**src/rtl/alu_seq_pkg.sv**
```systemverilog
// +----------------------------------------------------------------------+
// | Module   : alu_seq_pkg                                                |
// | Purpose  : Opcode and FSM state encodings shared by the alu_seq       |
// |            datapath, its iterative divider and their users.           |
// | Revision : 1.0 - initial release                                      |
// +----------------------------------------------------------------------+
`default_nettype none

package alu_seq_pkg;

   // Opcode map, fully decoded over 3 bits
   localparam logic [2:0] OP_ADD  = 3'd0;
   localparam logic [2:0] OP_SUB  = 3'd1;
   localparam logic [2:0] OP_MUL  = 3'd2;
   localparam logic [2:0] OP_DIV  = 3'd3;
   localparam logic [2:0] OP_AND  = 3'd4;
   localparam logic [2:0] OP_NAND = 3'd5;
   localparam logic [2:0] OP_SHL  = 3'd6;
   localparam logic [2:0] OP_SHR  = 3'd7;

   // Top-level controller states
   localparam logic [0:0] ST_IDLE = 1'b0;
   localparam logic [0:0] ST_DIV  = 1'b1;

endpackage

`default_nettype wire

```
**src/rtl/alu_seq_div.sv**
```systemverilog
// +----------------------------------------------------------------------+
// | Module   : alu_seq_div                                                |
// | Purpose  : Iterative restoring divider, one quotient bit per cycle,   |
// |            MSB first. Quotient/remainder are presented on the cycle   |
// |            o_done is high so the parent can register them directly.   |
// | Config   : ALU_SEQ_DIVREM_EN exposes the remainder on o_remainder.    |
// | Revision : 1.0 - initial release                                      |
// +----------------------------------------------------------------------+
`default_nettype none

module alu_seq_div
   import alu_seq_pkg::*;
#(
   parameter int WIDTH = 16
)
(
   input  logic             clk,
   input  logic             rst,
   input  logic             i_start,
   input  logic [WIDTH-1:0] i_dividend,
   input  logic [WIDTH-1:0] i_divisor,
   output logic             o_busy,
   output logic             o_done,
   output logic [WIDTH-1:0] o_quotient,
`ifdef ALU_SEQ_DIVREM_EN
   output logic [WIDTH-1:0] o_remainder,
`endif
   output logic             o_div0
);

   localparam int                 c_cnt_w = $clog2(WIDTH + 1);
   localparam logic [c_cnt_w-1:0] c_steps = c_cnt_w'(WIDTH);
   localparam logic [c_cnt_w-1:0] c_last  = c_cnt_w'(1);

   logic               r_busy;
   logic [c_cnt_w-1:0] r_count;
   logic [WIDTH-1:0]   r_dvd;     // dividend shifting out, quotient shifting in
   logic [WIDTH-1:0]   r_rem;     // partial remainder
   logic [WIDTH-1:0]   r_dvs;     // latched divisor

   logic [WIDTH:0]     w_trial;
   logic               w_fits;
   logic [WIDTH-1:0]   w_sub;
   logic [WIDTH-1:0]   w_rem_next;
   logic [WIDTH-1:0]   w_q_next;

   // One restoring step: bring in the next dividend bit and subtract if it fits.
   // When it fits the true difference is below the divisor, so a WIDTH-bit
   // subtraction is exact.
   always_comb begin
      w_trial    = {r_rem, r_dvd[WIDTH-1]};
      w_fits     = (w_trial >= {1'b0, r_dvs});
      w_sub      = w_trial[WIDTH-1:0] - r_dvs;
      w_rem_next = w_fits ? w_sub : w_trial[WIDTH-1:0];
      w_q_next   = {r_dvd[WIDTH-2:0], w_fits};
   end

   // Step sequencer: a start with a zero divisor is ignored, the parent handles it.
   always_ff @(posedge clk) begin
      if (rst) begin
         r_busy  <= 1'b0;
         r_count <= '0;
         r_dvd   <= '0;
         r_rem   <= '0;
         r_dvs   <= '0;
      end else if (!r_busy) begin
         if (i_start && !o_div0) begin
            r_busy  <= 1'b1;
            r_count <= c_steps;
            r_dvd   <= i_dividend;
            r_rem   <= '0;
            r_dvs   <= i_divisor;
         end
      end else begin
         r_dvd   <= w_q_next;
         r_rem   <= w_rem_next;
         r_count <= r_count - c_last;
         if (r_count == c_last) begin
            r_busy <= 1'b0;
         end
      end
   end

   assign o_busy      = r_busy;
   assign o_done      = r_busy && (r_count == c_last);
   assign o_quotient  = w_q_next;
`ifdef ALU_SEQ_DIVREM_EN
   assign o_remainder = w_rem_next;
`endif
   assign o_div0      = (i_divisor == '0);

endmodule

`default_nettype wire

```
**src/rtl/alu_seq.sv**
```systemverilog
// +----------------------------------------------------------------------+
// | Module   : alu_seq                                                    |
// | Purpose  : Handshaked arithmetic/logic unit. ADD/SUB/MUL/AND/NAND/    |
// |            SHL/SHR complete in one cycle; DIV runs WIDTH cycles on    |
// |            alu_seq_div. Result and flags are registered.              |
// | Config   : ALU_SEQ_DIVREM_EN adds the 'rem' output (DIV remainder).   |
// | Revision : 1.0 - initial release                                      |
// +----------------------------------------------------------------------+
`default_nettype none

module alu_seq
   import alu_seq_pkg::*;
#(
   parameter int WIDTH = 16,
   parameter int OPW   = 3
)
(
   input  logic             clk,
   input  logic             rst,
   input  logic             in_valid,
   output logic             in_ready,
   input  logic [OPW-1:0]   op,
   input  logic [WIDTH-1:0] a,
   input  logic [WIDTH-1:0] b,
   output logic             out_valid,
   input  logic             out_ready,
   output logic [WIDTH-1:0] result,
   output logic             carry,
   output logic             zero,
`ifdef ALU_SEQ_DIVREM_EN
   output logic [WIDTH-1:0] rem,
`endif
   output logic             div0
);

   localparam logic [WIDTH-1:0] c_width = WIDTH'(WIDTH);

   logic [0:0]         r_state;
   logic               r_out_valid;
   logic [WIDTH-1:0]   r_result;
   logic               r_carry;
   logic               r_zero;
   logic               r_div0;
`ifdef ALU_SEQ_DIVREM_EN
   logic [WIDTH-1:0]   r_rem;
   logic [WIDTH-1:0]   w_rem;
   logic [WIDTH-1:0]   w_div_rem;
`endif

   logic               w_accept;
   logic               w_is_div;
   logic               w_b_zero;
   logic               w_div_busy;
   logic               w_div_done;
   logic [WIDTH-1:0]   w_quot;
   logic [WIDTH:0]     w_sum;
   logic [WIDTH:0]     w_diff;
   logic [2*WIDTH-1:0] w_prod;
   logic [WIDTH-1:0]   w_res;
   logic               w_carry;
   logic               w_div0;

   assign in_ready = (r_state == ST_IDLE) && !w_div_busy && (!r_out_valid || out_ready);
   assign w_accept = in_valid && in_ready;
   assign w_is_div = (op == OP_DIV);

   alu_seq_div #(
      .WIDTH       (WIDTH)
   ) u_div (
      .clk         (clk),
      .rst         (rst),
      .i_start     (w_accept && w_is_div),
      .i_dividend  (a),
      .i_divisor   (b),
      .o_busy      (w_div_busy),
      .o_done      (w_div_done),
      .o_quotient  (w_quot),
`ifdef ALU_SEQ_DIVREM_EN
      .o_remainder (w_div_rem),
`endif
      .o_div0      (w_b_zero)
   );

   assign w_sum  = {1'b0, a} + {1'b0, b};
   assign w_diff = {1'b0, a} - {1'b0, b};
   assign w_prod = {{WIDTH{1'b0}}, a} * {{WIDTH{1'b0}}, b};

   // Single-cycle datapath; the DIV arm is only used for the divide-by-zero case.
   always_comb begin
      w_res   = '0;
      w_carry = 1'b0;
      w_div0  = 1'b0;
`ifdef ALU_SEQ_DIVREM_EN
      w_rem   = '0;
`endif
      case (op)
         OP_ADD: begin
            w_res   = w_sum[WIDTH-1:0];
            w_carry = w_sum[WIDTH];
         end
         OP_SUB: begin
            w_res   = w_diff[WIDTH-1:0];
            w_carry = w_diff[WIDTH];
         end
         OP_MUL: begin
            w_res   = w_prod[WIDTH-1:0];
            w_carry = |w_prod[2*WIDTH-1:WIDTH];
         end
         OP_DIV: begin
            w_res   = '1;
            w_div0  = 1'b1;
`ifdef ALU_SEQ_DIVREM_EN
            w_rem   = a;
`endif
         end
         OP_AND:  w_res = a & b;
         OP_NAND: w_res = ~(a & b);
         OP_SHL:  w_res = (b >= c_width) ? '0 : (a << b);
         OP_SHR:  w_res = (b >= c_width) ? '0 : (a >> b);
         default: w_res = '0;
      endcase
   end

   // Controller and output register: accept, divide wait, hold and drop.
   always_ff @(posedge clk) begin
      if (rst) begin
         r_state     <= ST_IDLE;
         r_out_valid <= 1'b0;
         r_result    <= '0;
         r_carry     <= 1'b0;
         r_zero      <= 1'b0;
         r_div0      <= 1'b0;
`ifdef ALU_SEQ_DIVREM_EN
         r_rem       <= '0;
`endif
      end else begin
         case (r_state)
            ST_IDLE: begin
               if (w_accept) begin
                  if (w_is_div && !w_b_zero) begin
                     r_state     <= ST_DIV;
                     r_out_valid <= 1'b0;
                  end else begin
                     r_out_valid <= 1'b1;
                     r_result    <= w_res;
                     r_carry     <= w_carry;
                     r_zero      <= (w_res == '0);
                     r_div0      <= w_div0;
`ifdef ALU_SEQ_DIVREM_EN
                     r_rem       <= w_rem;
`endif
                  end
               end else if (out_ready) begin
                  r_out_valid <= 1'b0;
               end
            end
            ST_DIV: begin
               if (w_div_done) begin
                  r_state     <= ST_IDLE;
                  r_out_valid <= 1'b1;
                  r_result    <= w_quot;
                  r_carry     <= 1'b0;
                  r_zero      <= (w_quot == '0);
                  r_div0      <= 1'b0;
`ifdef ALU_SEQ_DIVREM_EN
                  r_rem       <= w_div_rem;
`endif
               end
            end
            default: r_state <= ST_IDLE;
         endcase
      end
   end

   assign out_valid = r_out_valid;
   assign result    = r_result;
   assign carry     = r_carry;
   assign zero      = r_zero;
   assign div0      = r_div0;
`ifdef ALU_SEQ_DIVREM_EN
   assign rem       = r_rem;
`endif

endmodule

`default_nettype wire

```
**config.mk**
```make
export PLATFORM = ihp-sg13g2
export DESIGN_NAME = alu_seq
export DESIGN_NICKNAME = d
export VERILOG_FILES = /design/src/rtl/alu_seq_pkg.sv /design/src/rtl/alu_seq_div.sv /design/src/rtl/alu_seq.sv
export SDC_FILE = /design/constraint.sdc
export NUM_CORES = 1
export LEC_CHECK = 0
export BUFFER_PORTS_ARGS = -buffer_cell sg13g2_buf_4
export CAP_MARGIN = 25
export CORE_UTILIZATION = 55
export CTS_CLUSTER_SIZE = 5
export DETAILED_ROUTE_END_ITERATION = 8
export PLACE_DENSITY = 0.71
export SYNTH_ARGS = -nofsm -noshare
export SYNTH_HDL_FRONTEND = slang
export SYNTH_HIERARCHICAL = 1
export SYNTH_SLANG_ARGS = --single-unit
```
**constraint.sdc**
```tcl
create_clock -name clk -period 7.7 [get_ports clk]
set_clock_uncertainty 0.05 [all_clocks]
set_input_delay 0.77 -clock clk [delete_from_list [all_inputs] [get_ports clk]]
set_output_delay 0.77 -clock clk [all_outputs]
set_load 0.005 [all_outputs]
```
==> results of run 1 <==
-- metrics by stage --
step	util [%]	cell area, um^2	power, mW
after floorplan	-	37800	3.43
after global placement	54.8	36600	3.91
after detailed placement	54.8	36600	4.03
after CTS	56.0	37400	4.51
after global routing	56.0	37400	4.90
final	56.0	37400	4.52
-- cell usage in the layout (no fill, tap or decap), types with 12 or more instances in the layout --
cell / synthesis / layout
a21o_1: 67 / 67
a21oi_1: 268 / 268
a221oi_1: 55 / 55
a22oi_1: 94 / 94
and2_1: 105 / 105
and3_1: 21 / 21
buf_1: 199 / 252
buf_16: 6 / 16
buf_4: 26 / 59
dfrbpq_1: 75 / 75
inv_1: 91 / 96
mux2_1: 74 / 74
nand2_1: 537 / 537
nand2b_1: 71 / 71
nand3_1: 110 / 110
nand3b_1: 13 / 13
nand4_1: 64 / 64
nor2_1: 246 / 246
nor2b_1: 65 / 65
nor3_1: 85 / 85
nor4_1: 21 / 21
o21ai_1: 327 / 327
or2_1: 69 / 69
or3_1: 12 / 12
tiehi: 2 / 75
xnor2_1: 348 / 348
xor2_1: 131 / 131
-- sequential cells by signal (all words and copies together) (netlist names) --
| register | flops |
|---|---|
| carry | 1 |
| div0 | 1 |
| out_valid | 1 |
| r_state | 1 |
| result | 16 |
| u_div/o_busy | 1 |
| u_div/r_count | 5 |
| u_div/r_dvd | 16 |
| u_div/r_dvs | 16 |
| u_div/r_rem | 16 |
| zero | 1 |
-- per-layer routing --
metal	wire (um)	track usage, %	part of all wire (%)	up-vias
Metal1	-	-	-	11400
Metal4	8470	1.16	9.3	55
Metal3	37800	19.8	41	1220
Metal2	44500	33.2	49	10700
Metal5	429	0.0818	0.47	-
-- final cells by class --
type                            instances  area [um^2]  area share [%]
Multi-Input combinational cell       2848        29200            78.1
Sequential cell                        75         3670            9.83
Timing Repair Buffer                  311         2690            7.18
Clock buffer                           17          749            2.00
Tie cell                               75          544            1.46
Inverter                               94          517            1.38
Clock inverter                          5         27.2          0.0728
-- cell families after synthesis --
logic type / after synthesis / share of synthesized area [%]
AO/OA/AOI/OAI: 825 / 22.2
AND/OR/NAND/NOR: 1464 / 33.3
buffers and inverters: 430 / 11.7
other: 2 / 0.0390
multiplexers: 80 / 4.22
flip-flops: 75 / 9.86
XOR/XNOR: 479 / 18.7
-- power by group through the flow --
stage / Combinational (mW) / Clock, mW / Sequential, mW
finish: 3.50 / 0.456 / 0.564
CTS: 3.48 / 0.466 / 0.563
global placement: 3.34 / 0 / 0.568
global route: 3.85 / 0.485 / 0.565
detailed placement: 3.47 / 0 / 0.568
floorplan: 2.87 / 0 / 0.564
-- final timing paths --
kind                 from          to  slack (ns)  cells after the start
min            result[15]  result[15]        0.25                      2
min reg2reg    result[15]  result[15]        0.25                      2
max reg2reg  u_div/o_busy       carry        5.21                     11
max                  a[2]       carry        2.70                     26
-- critical path: stages --
cell,delay [ns]
buf_4,0.09
buf_1,0.14
buf_1,0.20
buf_1,0.21
buf_1,0.23
a22oi_1,0.12
o21ai_1,0.18
xnor2_1,0.14
xnor2_1,0.24
xnor2_1,0.15
xnor2_1,0.16
a221oi_1,0.34
nand3_1,0.19
a21o_1,0.17
and2_1,0.09
xnor2_1,0.16
xnor2_1,0.20
nand2_2,0.10
a221oi_1,0.26
a21oi_2,0.17
o21ai_1,0.13
a221oi_1,0.14
nor3_1,0.13
a21o_1,0.11
mux2_1,0.16
a221oi_1,0.14
==> flow_metrics.tcl, run 1 <==
set metrics [dict create \
    critPathKind "input pin to register" \
    yosysSeqAreaShare_pct 9.86 \
    whs_ns 0.250 \
    grt.total_usage_pct 13.2 \
    hold_path_class "register to register" \
    setup-violations-final 0 \
    powerDensity_nw_per_um2 121 \
    cap_viol_max_count 0 \
    synth-main-ff-cell "dfrbpq_1" \
    avgSynthCellArea_um2 11.1 \
    syn-cell-area_um2 37300 \
    grt_pass1_wl_um 140000 \
    ys_warn_count 4 \
    dieArea_um2 87200 \
    final_nets 3461 \
    ctsResizeCount 0 \
    drc 0 \
    gp_congestion 0.579 \
    antenna_found_initial 0 \
    die_h_um 295 \
    power_frac_clock_pct 10.1 \
    cts_tree "built" \
    clk_pin_slew_ns 0.03 \
    synth_top_area_cell "xnor2_1" \
    grt_pass1_vias 21500 \
    pin_count 60 \
    setup_tns_ns 0 \
    synthTopCellsByCount "537 x nand2_1, 348 x xnor2_1, 327 x o21ai_1" \
    yosysMostFrequentCell "nand2_1" \
    area_growth_pct 0.356 \
    cp.arrival_ns 5.12 \
    intPower_mw 2.27 \
    cts_made_buffers 17 \
    dr.pass1.iters 5 \
    synthesis.instances 3355 \
    wl_per_cell_um 26.6 \
    post_cts.repair.setup_buffers 0 \
    critPathLaunchType "input pin" \
    rows 68 \
    cts_buffer_depth 2 \
    htreeDepth 4 \
    p_comb_share_pct 77.5 \
    nFillCells 4086 \
    switching_share_pct 49.9 \
    initial_utilization_pct 55.8 \
    fin_crit_ns 5.00 \
    drt_first_iter_violations 2095 \
    violations "max-fanout violations" \
    routed_wl_um 91200 \
    status "finished, violations left" \
    synth_top_area_share_pct 13.6 \
    worstSkewPairLatency_ns 0.31 \
    p_sw_mw 2.26 \
    hold_viol 0 \
    coreArea_um2 66700 \
    cts_hold_buf 0 \
    finalMaxSlewViolations 0 \
    diodes 0 \
    dp_hpwl_um 76600 \
    ant_nets 0 \
    crit_fanout 8 \
    portBuffers 59 \
    stdcell_count 3425 \
    viasPerCell 6.82 \
    leakagePower_nw 1970 \
    grt_max_degree 17 \
    cp_data_required_time_ns 7.82 \
    drive_gt1_share_pct 3.47 \
    clock-sinks 75 \
    post-route-period-util_pct 64.9 \
    dp_cells 3403 \
    finalWorstSetupSlack_ns 2.70 \
    vias 23400 \
    overflow 0 \
    drv_fanout 1 \
    worst_pin_slew_ns 0.564 \
    synth_cell_type_count 44 \
    rsz0062_at_grt "no" \
    cts_root_buf "buf_8" \
    taps 0 \
    maxSlewHeadroom_pct 77.5 \
    fmax_mhz 200 \
    fp.dieW_um 295 \
    dp_slack_ns 2.49 \
    synthTopCellsByArea "xnor2_1 14%, nand2_1 10%, dfrbpq_1 9.9%" \
    seq_power_share_pct 12.5 \
    ir_drop_mv 7.97 \
    ys_ff_latch 75 \
    end_kind "register" \
]
Note: power is estimated with default switching activity, not from simulation.
==> run 2, diff against run 1 <==
- clock period: 7.7 -> 4.9 ns (I/O delays scaled with it)
==> run 2 against run 1 <==
- the run still ends with max-fanout violations unresolved
- routed wire length fell by 0.18%
- hold slack lost 0.0016 ns
- setup slack got worse by 2.3 ns
- utilization grew 0.25 points
- sequential share of layout area about the same
- die area stayed put
- cell area is 0.45% higher
- combinational power is 58% higher
- register-to-register slack worse by 2.8 ns
- sequential cell count unchanged
- clock power grew 56%
- largest cell class unchanged
==> flow_metrics.tcl, run 2 (same netlist as run 1, synthesis figures left out) <==
set metrics [dict create \
    status "finished, violations left" \
    violations "max-fanout violations" \
    dp_cells 3421 \
    diodes 0 \
    wl_metal3_um 38200 \
    fin_crit_ns 4.54 \
    taps 0 \
    layout_common_cells "537 x nand2_1, 348 x xnor2_1, 327 x o21ai_1" \
    leakagePower_nw 1960 \
    placed_cell_area_um2 36800 \
    finalWorstSetupSlack_ns 0.355 \
    drive_gt1_share_pct 3.95 \
    viasPerCell 6.82 \
    overflow 0 \
    setup-violations-final 0 \
    worst_pin_slew_ns 0.512 \
    post-route-period-util_pct 92.7 \
    crit_fanout 8 \
    cts_root_buf "buf_8" \
    mostFrequentLayoutCell "nand2_1" \
    cts_hold_buf 0 \
    stdcell_area_um2 37600 \
    final_nets 3479 \
    ir_drop_mv 12.3 \
    stdcell_count 3443 \
    gp_congestion 0.567 \
    cap_viol_max_count 0 \
    hold_path_class "register to register" \
    fin_util_pct 56.3 \
    ant_nets 0 \
    die_h_um 295 \
    grt_pass1_wl_um 138000 \
    cts_made_buffers 17 \
    drt-metal2-wl_um 43600 \
    worstSkewPairLatency_ns 0.31 \
    hold_viol 0 \
    vias 23500 \
    crit_path_max_incr_delay_ns 0.28 \
    routed_wl_um 91000 \
    coreArea_um2 66700 \
    rows 68 \
    grt.total_usage_pct 13.0 \
    clock-sinks 75 \
    finalMaxSlewViolations 0 \
    dr.pass1.iters 5 \
    cts_buffer_depth 2 \
    nFillCells 4049 \
    critPathLaunchType "input pin" \
    dp_hpwl_um 76200 \
    drt_first_iter_violations 2056 \
    setup_tns_ns 0 \
    cp_slowest_cell "xnor2_1" \
    end_kind "register" \
    portBuffers 59 \
    pin_count 60 \
    ctsResizeCount 0 \
    fmax_mhz 220 \
    maxSlewHeadroom_pct 79.6 \
    cts_tree "built" \
    top_layer "Metal5" \
    powerDensity_nw_per_um2 190 \
    post_cts.repair.setup_buffers 0 \
    initial_utilization_pct 55.8 \
    area_growth_pct 0.804 \
    antenna_found_initial 0 \
    critPathKind "input pin to register" \
    cp_data_required_time_ns 5.01 \
    grt_max_degree 17 \
    drv_fanout 1 \
    dp_slack_ns 0.112 \
    cp.arrival_ns 4.66 \
    fp.dieW_um 295 \
    rsz0062_at_grt "no" \
    dr_wl_metal4_um 8760 \
    htreeDepth 4 \
    drc 0 \
    wl_per_cell_um 26.4 \
    dieArea_um2 87200 \
    clk_pin_slew_ns 0.03 \
    grt_pass1_vias 21200 \
]
-- run 2: layout make-up --
cell class	count	area (um^2)	share of cell area, %
inverters	94	517	1.38
flip-flops and latches	75	3670	9.78
multi-input cells	2848	29200	77.7
clock inverters	5	27.2	0.0725
repair buffers	329	2850	7.60
clock buffers	17	749	2.00
tie cells	75	544	1.45
-- run 2: report_power, final --
part	internal [mW]	switching, mW
sequential	0.869	0.0165
clock	0.492	0.217
combinational	2.20	3.32
-- run 2: per-layer routing --
layer | GRT usage, % | vias up
Metal2 | 32.2 | 10700
Metal4 | 1.27 | 46
Metal1 | - | 11500
Metal5 | 0.0701 | -
Metal3 | 19.9 | 1284
-- run 2: path summary, 6_finish.rpt --
kind / from / endpoint / slack [ns] / cells past startpoint
worst max register to register: u_div/o_busy / carry / 2.38 / 11
worst min register to register: result[15] / result[15] / 0.25 / 2
worst max-delay path: a[6] / carry / 0.36 / 27
worst min-delay path: result[15] / result[15] / 0.25 / 2
-- run 2: metrics by stage --
step / power, mW / hold WS, ns
3_5_place_dp: 6.36 / 0.238
3_3_place_gp: 6.18 / 0.239
4_1_cts: 7.10 / 0.254
5_1_grt: 7.70 / 0.263
6_report: 7.12 / 0.248
2_1_floorplan: 5.39 / 0.225
-- run 2: worst max-delay path: cells and delay by family --
family	cells	cell delay [ns]
compound gates	10	1.26
xor+xnor	6	1.17
buf+inv	7	1.11
simple gates	4	0.61
==> run 3, diff against run 2 <==
- CORE_MARGIN: unset -> 22
- PLACE_DENSITY: 0.71 -> 0.81
==> run 3 against run 2 <==
- the flow still finishes with violations (max-fanout violations)
- utilization is 0.23 points lower
- combinational power hardly changed
- register-to-register slack worse by 0.11 ns
- non-clock buffer count is 8 lower
- maximum frequency is 0.30% higher
- routed wire length is 6.7% lower
- cell area is 0.22% lower
- sequential power hardly changed
- largest power group unchanged
==> flow_metrics.tcl, run 3 (same netlist as run 1, synthesis figures left out) <==
set metrics [dict create \
    clock-sinks 75 \
    taps 0 \
    r2r_end "carry" \
    stdcell_area_um2 37500 \
    coreArea_um2 66900 \
    gp_congestion 0.580 \
    cts_made_buffers 17 \
    layout_common_cells "537 x nand2_1, 348 x xnor2_1, 327 x o21ai_1" \
    drv_fanout 1 \
    worstHoldPathCells 2 \
    grt_pass1_wl_um 132000 \
    maxSlewHeadroom_pct 76.1 \
    cp_data_required_time_ns 5.01 \
    drt_first_iter_violations 1849 \
    cap_viol_max_count 0 \
    reg2reg_slack_ns 2.27 \
    cts_tree "built" \
    clk_pin_slew_ns 0.03 \
    setup_tns_ns 0 \
    min_to "result[1]" \
    dp_hpwl_um 70900 \
    antenna_found_initial 0 \
    initial_utilization_pct 55.7 \
    final_nets 3471 \
    drc 0 \
    fin_util_pct 56.0 \
    htreeDepth 4 \
    crit_fanout 8 \
    power_mw 7.10 \
    viasPerCell 6.74 \
    diodes 0 \
    vias 23100 \
    fin_crit_ns 4.53 \
    leakagePower_nw 1980 \
    cts_hold_buf 0 \
    stdcell_count 3435 \
    finalMaxSlewViolations 0 \
    placed_cell_area_um2 36700 \
    rsz0062_at_grt "no" \
    die_h_um 304 \
    ctsResizeCount 0 \
    critPathKind "input pin to register" \
    post_cts.repair.setup_buffers 0 \
    fmax_mhz 221 \
    cp.arrival_ns 4.64 \
    dp_cells 3413 \
    violations "max-fanout violations" \
    status "finished, violations left" \
    grt_pass1_vias 21000 \
    hold_path_class "register to register" \
    worstSkewPairLatency_ns 0.31 \
    dp_slack_ns 0.137 \
    ant_nets 0 \
    grt_max_degree 17 \
    nFillCells 4034 \
    powerDensity_nw_per_um2 189 \
    ir_drop_mv 19.0 \
    end_kind "register" \
    reg2reg_from "u_div/o_busy" \
    hold_path_startpoint "result[1]" \
    dr.pass1.iters 7 \
    drive_gt1_share_pct 3.67 \
    ff2ff_path_depth 11 \
    rows 68 \
    post-route-period-util_pct 92.5 \
    fp.dieW_um 304 \
    cts_buffer_depth 2 \
    cts_root_buf "buf_8" \
    finalWorstSetupSlack_ns 0.369 \
    overflow 0 \
    worst_pin_slew_ns 0.598 \
    portBuffers 59 \
    wl_per_cell_um 24.7 \
    critPathLaunchType "input pin" \
    routed_wl_um 85000 \
    whs_ns 0.244 \
    grt.total_usage_pct 11.6 \
    hold_viol 0 \
    pin_count 60 \
    dieArea_um2 92600 \
    setup-violations-final 0 \
    area_growth_pct 0.585 \
    mostFrequentLayoutCell "nand2_1" \
]
run 3: critical path, cell delays in order:
cell and delay, ns:
buf_4 0.09, buf_1 0.16, nand2_1 0.12, o21ai_1 0.19, xnor2_1 0.19, xnor2_1 0.39, xnor2_1 0.20, a21oi_1 0.17
o21ai_1 0.20, xor2_1 0.16, xnor2_1 0.15, a21oi_1 0.13, o21ai_1 0.36, a22oi_1 0.30, or4_1 0.33, a21o_2 0.17
a221oi_1 0.22, xnor2_1 0.14, and4_1 0.18, nand4_1 0.14, a21oi_2 0.08, a221oi_1 0.07
run 3: worst max-delay path by stage:
stage | slack, ns | depth (start not counted) | end | startpoint
global placement | 0.27 | 27 | carry | a[6]
floorplan | 0.96 | 26 | carry | b[5]
global route | 0.05 | 27 | carry | a[6]
CTS | 0.47 | 27 | carry | a[6]
detailed placement | 0.14 | 27 | carry | a[6]
finish | 0.37 | 22 | carry | a[0]
run 3: final cells by class:
class	instances	area, um^2	share of cell area, %
Clock inverter	5	27.2	0.0726
Multi-Input combinational cell	2848	29200	77.9
Timing Repair Buffer	321	2770	7.39
Clock buffer	17	749	2.00
Inverter	94	517	1.38
Sequential cell	75	3670	9.81
Tie cell	75	544	1.45
run 3: per-layer routing:
| metal | part of all wire (%) | routed length (um) | vias up | track usage, % |
|---|---|---|---|---|
| Metal2 | 48 | 41000 | 10500 | 29.1 |
| Metal4 | 8.5 | 7190 | 50 | 0.337 |
| Metal5 | 0.55 | 469 | - | 0 |
| Metal3 | 43 | 36400 | 1191 | 18.1 |
| Metal1 | - | - | 11400 | - |
run 3: where the power goes:
part	total [mW]	internal, mW	switching (mW)
clock	0.714	0.492	0.220
combinational	5.50	2.21	3.29
sequential	0.886	0.869	0.0167
total	7.10	3.57	3.53
